===== src/rtl/lsu_pkg.sv =====
// Shared types for the load/store unit: access sizes, FSM states and the
// alignment check used when a request is accepted.
package lsu_pkg;

    localparam int unsigned BYTES_PER_WORD = 4;

    typedef enum logic [1:0] {
        SZ_BYTE = 2'b00,
        SZ_HALF = 2'b01,
        SZ_WORD = 2'b10,
        SZ_ILL  = 2'b11
    } size_e;

    typedef enum logic [2:0] {
        StIdle,
        StRd,
        StWr,
        StRmwRd,
        StRmwWr
    } state_e;

    // Misaligned half/word or the reserved size encoding.
    function automatic logic access_err(input size_e sz, input logic [1:0] off);
        logic err;
        case (sz)
            SZ_BYTE: err = 1'b0;
            SZ_HALF: err = off[0];
            SZ_WORD: err = (off != 2'b00);
            default: err = 1'b1;
        endcase
        return err;
    endfunction

endpackage


===== src/rtl/lsu_lane.sv =====
// Big-endian lane logic: extracts and extends the addressed load lane and merges
// the addressed store lane into a read word.
module lsu_lane
    import lsu_pkg::*;
#(
    parameter int unsigned DATA_W = 32
) (
    input  logic [1:0]        offset_i,
    input  size_e             size_i,
    input  logic              signed_i,
    input  logic [DATA_W-1:0] rword_i,
    input  logic [DATA_W-1:0] wdata_i,
    output logic [DATA_W-1:0] ld_data_o,
    output logic [DATA_W-1:0] merged_o
);

    logic [4:0]        sh;
    logic [DATA_W-1:0] lane;
    logic [DATA_W-1:0] mask;
    logic              sign;

    always_comb begin
        sh        = '0;
        lane      = '0;
        mask      = '0;
        sign      = 1'b0;
        ld_data_o = '0;
        merged_o  = rword_i;
        unique case (size_i)
            SZ_BYTE: begin
                // Offset k sits 8*(3-k) bits above bit 0; 3-k == ~k for 2-bit k.
                sh        = {~offset_i, 3'b000};
                lane      = rword_i >> sh;
                mask      = DATA_W'(8'hFF);
                sign      = signed_i & lane[7];
                ld_data_o = (lane & mask) | (sign ? ~mask : '0);
                merged_o  = (rword_i & ~(mask << sh)) | ((wdata_i & mask) << sh);
            end
            SZ_HALF: begin
                sh        = {~offset_i[1], 4'b0000};
                lane      = rword_i >> sh;
                mask      = DATA_W'(16'hFFFF);
                sign      = signed_i & lane[15];
                ld_data_o = (lane & mask) | (sign ? ~mask : '0);
                merged_o  = (rword_i & ~(mask << sh)) | ((wdata_i & mask) << sh);
            end
            SZ_WORD: begin
                ld_data_o = rword_i;
                merged_o  = wdata_i;
            end
            default: begin
                ld_data_o = '0;
                merged_o  = rword_i;
            end
        endcase
    end

endmodule


===== src/rtl/load_store_unit.sv =====
// Data-memory initiator: turns byte/half/word loads and stores into word-wide memory
// cycles. Define LSU_COUNTERS_EN to add saturating ld_count/st_count outputs.
module load_store_unit
    import lsu_pkg::*;
#(
    parameter int unsigned ADDR_W = 32,
    parameter int unsigned DATA_W = 32
) (
    input  logic              clk,
    input  logic              rst,
    input  logic              req_valid,
    output logic              req_ready,
    input  logic              req_write,
    input  logic [1:0]        req_size,
    input  logic              req_signed,
    input  logic [ADDR_W-1:0] req_addr,
    input  logic [DATA_W-1:0] req_wdata,
    output logic              resp_valid,
    output logic [DATA_W-1:0] resp_rdata,
    output logic              resp_err,
    output logic              mem_read,
    output logic              mem_write,
    output logic [ADDR_W-1:0] mem_addr,
    output logic [DATA_W-1:0] mem_wrData,
    input  logic [DATA_W-1:0] mem_rdData
`ifdef LSU_COUNTERS_EN
    ,
    output logic [15:0]       ld_count,
    output logic [15:0]       st_count
`endif
);

    localparam int unsigned OffW = $clog2(BYTES_PER_WORD);

    state_e            state_q, state_d;
    logic [ADDR_W-1:0] addr_q, addr_d;
    size_e             size_q, size_d;
    logic              signed_q, signed_d;
    logic              write_q, write_d;
    logic [DATA_W-1:0] wdata_q, wdata_d;
    logic [DATA_W-1:0] rmw_q, rmw_d;
    logic              resp_valid_q, resp_valid_d;
    logic              resp_err_q, resp_err_d;
    logic [DATA_W-1:0] resp_rdata_q, resp_rdata_d;

    logic [DATA_W-1:0] ld_data;
    logic [DATA_W-1:0] merged;
    logic [ADDR_W-1:0] word_addr;
    size_e             req_size_e;

    assign req_size_e = size_e'(req_size);
    assign word_addr  = {addr_q[ADDR_W-1:OffW], {OffW{1'b0}}};

    lsu_lane #(
        .DATA_W (DATA_W)
    ) u_lane (
        .offset_i  (addr_q[OffW-1:0]),
        .size_i    (size_q),
        .signed_i  (signed_q),
        .rword_i   (mem_rdData),
        .wdata_i   (wdata_q),
        .ld_data_o (ld_data),
        .merged_o  (merged)
    );

    always_comb begin
        state_d      = state_q;
        addr_d       = addr_q;
        size_d       = size_q;
        signed_d     = signed_q;
        write_d      = write_q;
        wdata_d      = wdata_q;
        rmw_d        = rmw_q;
        resp_valid_d = 1'b0;
        resp_err_d   = 1'b0;
        resp_rdata_d = '0;
        req_ready    = 1'b0;
        mem_read     = 1'b0;
        mem_write    = 1'b0;
        mem_addr     = '0;
        mem_wrData   = '0;

        unique case (state_q)
            StIdle: begin
                req_ready = 1'b1;
                if (req_valid) begin
                    addr_d   = req_addr;
                    size_d   = req_size_e;
                    signed_d = req_signed;
                    write_d  = req_write;
                    wdata_d  = req_wdata;
                    if (access_err(req_size_e, req_addr[OffW-1:0])) begin
                        // Rejected without touching memory; respond next cycle.
                        resp_valid_d = 1'b1;
                        resp_err_d   = 1'b1;
                    end else if (!req_write) begin
                        state_d = StRd;
                    end else if (req_size_e == SZ_WORD) begin
                        state_d = StWr;
                    end else begin
                        state_d = StRmwRd;
                    end
                end
            end
            StRd: begin
                mem_read     = 1'b1;
                mem_addr     = word_addr;
                resp_rdata_d = ld_data;
                resp_valid_d = 1'b1;
                state_d      = StIdle;
            end
            StWr: begin
                mem_write    = 1'b1;
                mem_addr     = word_addr;
                mem_wrData   = wdata_q;
                resp_valid_d = 1'b1;
                state_d      = StIdle;
            end
            StRmwRd: begin
                mem_read = 1'b1;
                mem_addr = word_addr;
                rmw_d    = merged;
                state_d  = StRmwWr;
            end
            StRmwWr: begin
                mem_write    = 1'b1;
                mem_addr     = word_addr;
                mem_wrData   = rmw_q;
                resp_valid_d = 1'b1;
                state_d      = StIdle;
            end
            default: begin
                state_d = StIdle;
            end
        endcase
    end

    always_ff @(posedge clk) begin
        if (!rst) begin
            state_q      <= StIdle;
            addr_q       <= '0;
            size_q       <= SZ_BYTE;
            signed_q     <= 1'b0;
            write_q      <= 1'b0;
            wdata_q      <= '0;
            rmw_q        <= '0;
            resp_valid_q <= 1'b0;
            resp_err_q   <= 1'b0;
            resp_rdata_q <= '0;
        end else begin
            state_q      <= state_d;
            addr_q       <= addr_d;
            size_q       <= size_d;
            signed_q     <= signed_d;
            write_q      <= write_d;
            wdata_q      <= wdata_d;
            rmw_q        <= rmw_d;
            resp_valid_q <= resp_valid_d;
            resp_err_q   <= resp_err_d;
            resp_rdata_q <= resp_rdata_d;
        end
    end

    assign resp_valid = resp_valid_q;
    assign resp_err   = resp_err_q;
    assign resp_rdata = resp_rdata_q;

`ifdef LSU_COUNTERS_EN
    logic        ld_done;
    logic        st_done;
    logic [15:0] ld_count_q;
    logic [15:0] st_count_q;

    // Completing states are only ever reached by error-free requests.
    assign ld_done = (state_q == StRd);
    assign st_done = (state_q == StWr) || (state_q == StRmwWr);

    always_ff @(posedge clk) begin
        if (!rst) begin
            ld_count_q <= '0;
            st_count_q <= '0;
        end else begin
            if (ld_done && (ld_count_q != 16'hFFFF)) begin
                ld_count_q <= ld_count_q + 16'd1;
            end
            if (st_done && (st_count_q != 16'hFFFF)) begin
                st_count_q <= st_count_q + 16'd1;
            end
        end
    end

    assign ld_count = ld_count_q;
    assign st_count = st_count_q;
`endif

endmodule


===== config.mk =====
export PLATFORM = ihp-sg13g2
export DESIGN_NAME = load_store_unit
export DESIGN_NICKNAME = d
export VERILOG_FILES = /design/src/rtl/lsu_pkg.sv /design/src/rtl/lsu_lane.sv /design/src/rtl/load_store_unit.sv
export SDC_FILE = /design/constraint.sdc
export NUM_CORES = 1
export LEC_CHECK = 0
export BUFFER_PORTS_ARGS = -buffer_cell sg13g2_buf_2
export CAP_MARGIN = 20
export CORE_ASPECT_RATIO = 0.8
export CORE_MARGIN = 22
export CORE_UTILIZATION = 52
export DETAILED_ROUTE_END_ITERATION = 6
export PLACE_DENSITY = 0.77
export SETUP_SLACK_MARGIN = 0.4
export SYNTH_ARGS = -nofsm -noshare
export SYNTH_HDL_FRONTEND = slang
export SYNTH_SLANG_ARGS = --single-unit

===== constraint.sdc =====
create_clock -name clk -period 1.6 [get_ports clk]
set_clock_uncertainty 0.2 [all_clocks]
set_input_delay 0.32 -clock clk [delete_from_list [all_inputs] [get_ports clk]]
set_output_delay 0.32 -clock clk [all_outputs]
set_load 0.01 [all_outputs]

==> impl_metrics.yaml, run 1 <==
outcome:
  status: "complete, but fails checks"
  violations: "max-fanout violations, negative setup slack"
pwr:
  p_comb_frac: 0.121
  power_density_nw_per_um2: 478
  peakVddDrop_mv: 7.68
  switching_share: 0.206
  power.leakage_nw: 452
  seqPwrFrac: 0.460
  internal_power_mw: 8.36
  power.share.clock: 0.419
  switching_power_mw: 2.17
finish:
  num_antenna_cells: 0
  nets: 1500
  regArea_um2: 6680
  syn_to_final_growth_pct: 68.7
  fillers: 553
  multi_input_area_um2: 6130
  drive_gt1_frac: 0.403
timing:
  fmax_ghz: 0.553
  drv_fanout: 1
  min_period_ps: 1810
  rsz0062_at_grt: "true"
  finalHoldViolations: 0
  maxSlewHeadroom: 0.881
  fin_ws_ps: -207
  tightest_slew_ps: 298
  whs_ps: 39.4
  finalSetupViolCount: 130
  finalMaxSlewViolations: 0
  post-route-period-util: 1.13
  setup_tns_ps: -12890
synth:
  synth_cells: 804
  yosysWarningCount: 1
  syn-mean-instance-area_um2: 16.2
  yosysSeqAreaShare: 0.510
  ys_ff_latch: 136
  syn_area_um2: 13100
  ys_types: 32
placed_design:
  hpwl_mm: 27.3
  place.gp.congestion: 0.546
  portBuffers: 201
detailed_routing:
  drt_iter0_markers: 1165
  viasPerCell: 6.81
  post_drt_wl_per_cell_um: 38.1
  routed_wl_mm: 53.5
  ant_nets: 0
  vias: 9560
  firstDrtPassIters: 6
  drc_errors: 0
floorplan:
  tap_cells: 0
  io_pins: 204
  die_y_um: 186
  fp.dieW_um: 221
  rows: 37
  coreArea_um2: 24700
  die-area_um2: 41100
  start_util: 0.529
grt:
  grt-ovfl-total: 0
  grt_pass1_vias: 8093
  antenna_found_initial: 0
  grt_pass1_wl_mm: 59.6
  globalRouteTotalUtil: 0.129
  grt_max_degree: 17
cts:
  cts_buffer_depth: 3
  htree_levels: 5
  cts_tree: "built"
  cts_root_buf: "buf_8"
  clock_sinks: 136
  cts_buffers: 49
  clk_pin_slew_worst_paths_ps: 30
  clock_latency_ps: 380
worst_hold_path:
  hold_path_depth: 3
  hold_path_end: "resp_rdata[15]"
  hold_class: "in -> reg"
  hp-start: "mem_rdData[15]"
worst_setup_path:
  reg2reg_depth: 12
  reg2reg_slack_ps: -130
  critPathRequiredTime_ps: 1080
  r2r-end: "wdata_q[28]"
  critical_path_class: "reg -> out"
  critPathMaxFanout: 6
  critPathLaunchType: "flop"
  reg2reg_from: "state_q[1]"
  arrival_ps: 1290
  crit_path_end_kind: "output pin"
flow_run:
  drv_cap: 0
-- metrics by stage --
stage / power [mW] / setup WS (ps) / cell area, um2 / util / instances
after floorplan: 5.26 / 373 / 14100 / - / 940
after global placement: 5.50 / 124 / 15900 / 0.645 / 1173
after detailed placement: 5.51 / 102 / 15900 / 0.645 / 1173
after CTS: 9.94 / -150 / 19600 / 0.794 / 1344
after global routing: 10.7 / -266 / 22000 / 0.892 / 1403
final: 10.5 / -207 / 22000 / 0.892 / 1403
-- routing by layer --
layer,vias up,part of all wire,global-route usage,routed length (um)
Metal5,-,0.012,0,647
Metal4,76,0.13,0.00593,7150
Metal3,930,0.37,0.191,19500
Metal2,4558,0.49,0.337,26100
Metal1,3996,-,-,-
-- sequential cells by signal (all words and copies together), names as in the netlist --
signal      cells
resp_rdata     32
resp_valid      1
state_q         3
resp_err        1
wdata_q        32
size_q          2
addr_q         32
signed_q        1
rmw_q          32
-- critical path, cell delays in order, from the launching register on --
cell      delay [ps]
dfrbpq_2         220
buf_1            100
nor3_2           150
nor2b_2           70
buf_8            100
buf_2             90
and2_1           100
buf_2             90
-- layout make-up --
cell class                      instances  area share
Sequential cell                       136       0.303
Timing Repair Buffer                  492       0.293
Multi-Input combinational cell        541       0.278
Inverter                               39      0.0101
Clock buffer                           49      0.0683
Clock inverter                          8     0.00198
Tie cell                              138      0.0455
-- cells in the final DEF (no fill, tap or decap), types with 43 or more instances in the layout --
cell type / netlist / layout
dlygate4sd3_1: 0 / 99
nand3_1: 84 / 84
buf_8: 9 / 86
a22oi_1: 56 / 56
buf_2: 32 / 232
tiehi: 1 / 136
nand2_2: 1 / 65
a21oi_2: 1 / 80
dfrbpq_1: 136 / 129
inv_1: 39 / 43
buf_1: 27 / 79
-- cell families after synthesis --
logic type | share of synthesized area
AND/OR/NAND/NOR | 0.191
AO/OA/AOI/OAI | 0.182
flip-flops | 0.510
buffers and inverters | 0.0898
multiplexers | 0.0265
other | 0.00111
-- how the worst max path moves through the flow --
stage | startpoint | to | slack, ps | cells past startpoint
final | state_q[1] | mem_addr[4] | -210 | 7
after global routing | state_q[0] | mem_addr[4] | -270 | 6
after CTS | state_q[1] | mem_addr[8] | -150 | 6
after detailed placement | state_q[1] | mem_addr[10] | 100 | 5
after global placement | state_q[0] | mem_addr[8] | 120 | 5
after floorplan | state_q[0] | mem_addr[10] | 370 | 5
-- synth_stat cells, drive strengths merged --
cell type / count / share of area
dfrbpq: 136 / 0.51
o21ai: 38 / 0.026
nand2b: 4 / 0.0032
and2: 32 / 0.022
nand4: 1 / 0.00083
buf: 86 / 0.074
nor2b: 18 / 0.013
nand3b: 1 / 0.00097
nand3: 84 / 0.058
a22oi: 56 / 0.047
or2: 2 / 0.0014
mux2: 19 / 0.027
nand2: 95 / 0.053
inv: 39 / 0.016
tiehi: 1 / 0.00056
nor3: 23 / 0.019
a21oi: 116 / 0.081
nor2: 16 / 0.010
nor4: 11 / 0.0092
a221oi: 24 / 0.027
a21o: 1 / 0.00097
tielo: 1 / 0.00056
-- what timing repair did --
action | 4_1_cts | 5_1_grt
setup endpoints to repair | 196 | 206
setup buffers | 15 | 59
resized for setup | 75 | 289
hold buffers | 99 | 0
hold endpoints to repair | 104 | 0
pin swaps | 38 | 121
-- power groups by stage --
stage | Sequential, mW | Clock [mW] | Combinational [mW]
after floorplan | 4.82 | 0 | 0.441
after detailed placement | 4.86 | 0 | 0.657
after global placement | 4.86 | 0 | 0.645
after CTS | 4.82 | 4.25 | 0.863
after global routing | 4.85 | 4.54 | 1.32
final | 4.85 | 4.41 | 1.27
Note: power is estimated with default switching activity, not from simulation.
==> inputs of run 2 (changes only) <==
--- a/config.mk
+++ b/config.mk
@@ -11,8 +11,10 @@
 export CORE_MARGIN = 22
 export CORE_UTILIZATION = 52
 export DETAILED_ROUTE_END_ITERATION = 6
-export PLACE_DENSITY = 0.77
+export PLACE_DENSITY = 0.76
 export SETUP_SLACK_MARGIN = 0.4
+export SLEW_MARGIN = 20
 export SYNTH_ARGS = -nofsm -noshare
 export SYNTH_HDL_FRONTEND = slang
+export SYNTH_HIERARCHICAL = 1
 export SYNTH_SLANG_ARGS = --single-unit
==> run 2 against run 1 <==
Compared with the run above: via count is 7.4% lower; sequential power about the same; synthesized cell count is 8.5% higher; clock power shrank 3%; area after synthesis rose by 8.5%; highest routed layer unchanged; final area down 1.3%; the flow still finishes with violations (max-fanout violations, negative setup slack).
==> impl_metrics.yaml, run 2 <==
synth:
  ys_ff_latch: 136
  yosysTopAreaCell: "dfrbpq_1"
  syn_area_um2: 14200
  synth_top_area_share: 0.470
  ys_types: 35
  yosysWarningCount: 4
  yosysSeqAreaShare: 0.470
  synth_cells: 872
  ys.flop_type: "dfrbpq_1"
  syn-mean-instance-area_um2: 16.2
  yosysMostFrequentCell: "dfrbpq_1"
  synthTopCellsByCount: "dfrbpq_1, o21ai_1, nand3_1, and2_1, a21oi_1"
  ys_top_cells_by_area: "dfrbpq_1, o21ai_1, nand3_1"
floorplan:
  fp.dieW_um: 229
  die-area_um2: 43800
  io_pins: 204
  rows: 38
  tap_cells: 0
  start_util: 0.535
  coreArea_um2: 26500
  die_y_um: 192
finish:
  final_cells: 1460
  num_antenna_cells: 0
  final_cell_mix: "buf_2, tiehi, dfrbpq_1"
  nets: 1557
  final_common_cell: "buf_2"
  drive_gt1_frac: 0.273
  final_util: 0.822
  syn_to_final_growth_pct: 53.5
timing:
  tightest_slew_ps: 305
  fmax_ghz: 0.474
  fin_ws_ps: -510
  rsz0062_at_grt: "true"
  post-route-period-util: 1.32
  drv_fanout: 1
  finalSetupViolCount: 68
  maxSlewHeadroom: 0.878
  finalMaxSlewViolations: 0
  min_period_ps: 2110
  finalHoldViolations: 0
worst_hold_path:
  hold_class: "in -> reg"
pwr:
  seqPwrFrac: 0.471
  power.share.clock: 0.416
  peakVddDrop_mv: 7.56
  power_density_nw_per_um2: 472
  switching_power_mw: 1.95
  internal_power_mw: 8.32
  power.leakage_nw: 526
  switching_share: 0.190
  p_comb_frac: 0.113
detailed_routing:
  routed-wl-metal3_mm: 18.7
  dr_wl_metal4_mm: 3.69
  firstDrtPassIters: 5
  drt_iter0_markers: 761
  drc_errors: 0
  ant_nets: 0
  viasPerCell: 6.06
  routed_wl_mm: 44.9
  post_drt_wl_per_cell_um: 30.8
  vias: 8853
  wl_metal2_mm: 22.4
cts:
  clock_latency_ps: 370
  clk_pin_slew_worst_paths_ps: 30
  cts_buffer_depth: 3
  cts_buffers: 49
  cts_root_buf: "buf_8"
  cts_tree: "built"
  clock_sinks: 136
  htree_levels: 5
placed_design:
  portBuffers: 201
  hpwl_mm: 29.3
  placed_cells: 1264
  place.gp.congestion: 0.543
grt:
  globalRouteTotalUtil: 0.129
  antenna_found_initial: 0
  grt-ovfl-total: 0
  grt_max_degree: 17
  grt_pass1_wl_mm: 64.0
  grt_pass1_vias: 8645
worst_setup_path:
  path_cells: "buf_1, o21ai_1, buf_1, buf_2, buf_2, buf_2, buf_2, buf_2, buf_8, buf_8, buf_8, buf_8, buf_8, buf_8, buf_8, buf_8, buf_8, nand4_1, a21oi_1"
  crit_path_end_kind: "flop"
  crit_top_cell: "buf_8"
  critPathRequiredTime_ps: 1620
  slowest_stage: "nand4_1"
  critPathMaxFanout: 4
  critical_path_class: "reg -> reg"
  critPathLaunchType: "flop"
  arrival_ps: 2130
  cpPeakStageDelay_ps: 200
flow_run:
  drv_cap: 0
outcome:
  violations: "max-fanout violations, negative setup slack"
  status: "complete, but fails checks"
run 2: critical path, delay by kind of cell (launching register included):
kind / cells / cell delay, ps
buffers and inverters: 16 / 1140
DFF: 1 / 190
and+or+nand+nor: 1 / 200
AOI/OAI and AO/OA: 2 / 230
run 2: cell type report:
| class | instances | area [um2] |
|---|---|---|
| repair buffers | 482 | 6040 |
| clock inverters | 8 | 43.5 |
| tie cells | 138 | 1000 |
| clock buffers | 49 | 1500 |
| fillers | 950 | 4720 |
| inverters | 55 | 356 |
| multi-input cells | 592 | 6130 |
| flip-flops and latches | 136 | 6680 |
run 2: metal layers:
metal / GRT usage / up-vias / share of wire
Metal3: 0.198 / 557 / 0.42
Metal4: 0.0108 / 26 / 0.082
Metal1: - / 4178 / -
Metal5: 0 / - / 0.0028
Metal2: 0.324 / 4092 / 0.50
run 2: timing repair:
| item | 4_1_cts | 5_1_grt |
|---|---|---|
| setup endpoints to repair | 192 | 203 |
| hold endpoints to repair | 75 | 0 |
| setup buffers | 54 | 9 |
| pin swaps | 117 | 13 |
| gates resized for setup | 162 | 38 |
| hold buffers | 76 | 0 |
run 2: stage by stage:
step           power (mW)  setup WS (ps)  TNS [ps]  hold WS, ps  cell area, um2
2_1_floorplan        5.37            256         0         84.0           15400
3_3_place_gp         5.59            111         0         93.1           17000
3_5_place_dp         5.61           20.7         0          100           17000
4_1_cts              10.2           -204     -9890         11.3           21500
5_1_grt              10.5           -599    -23630         15.2           21800
6_report             10.3           -510    -19410         37.0           21800
run 2: final timing paths:
check	start	endpoint	depth (start not counted)	slack, ps
max	state_q[2]	resp_valid	19	-510
min	mem_rdData[20]	resp_rdata[20]	3	40
max reg2reg	state_q[2]	resp_valid	19	-510
min reg2reg	addr_q[22]	addr_q[22]	2	100
run 2: logic make-up (layout without fill, tap and decap cells):
family,count (synthesis),after routing,share of synthesized area
flip-flops,136,136,0.470
other,2,138,0.00102
buffers and inverters,142,594,0.102
AO/OA/AOI/OAI,265,265,0.184
AND/OR/NAND/NOR,276,276,0.176
multiplexers,51,51,0.0667
run 2: power groups by stage:
stage                     Sequential [mW]  Combinational, mW  Clock (mW)
after floorplan                      4.82              0.546           0
after detailed placement             4.86              0.743           0
after global placement               4.86              0.731           0
final                                4.83               1.17        4.27
after global routing                 4.84               1.24        4.44
after CTS                            4.83               1.08        4.25
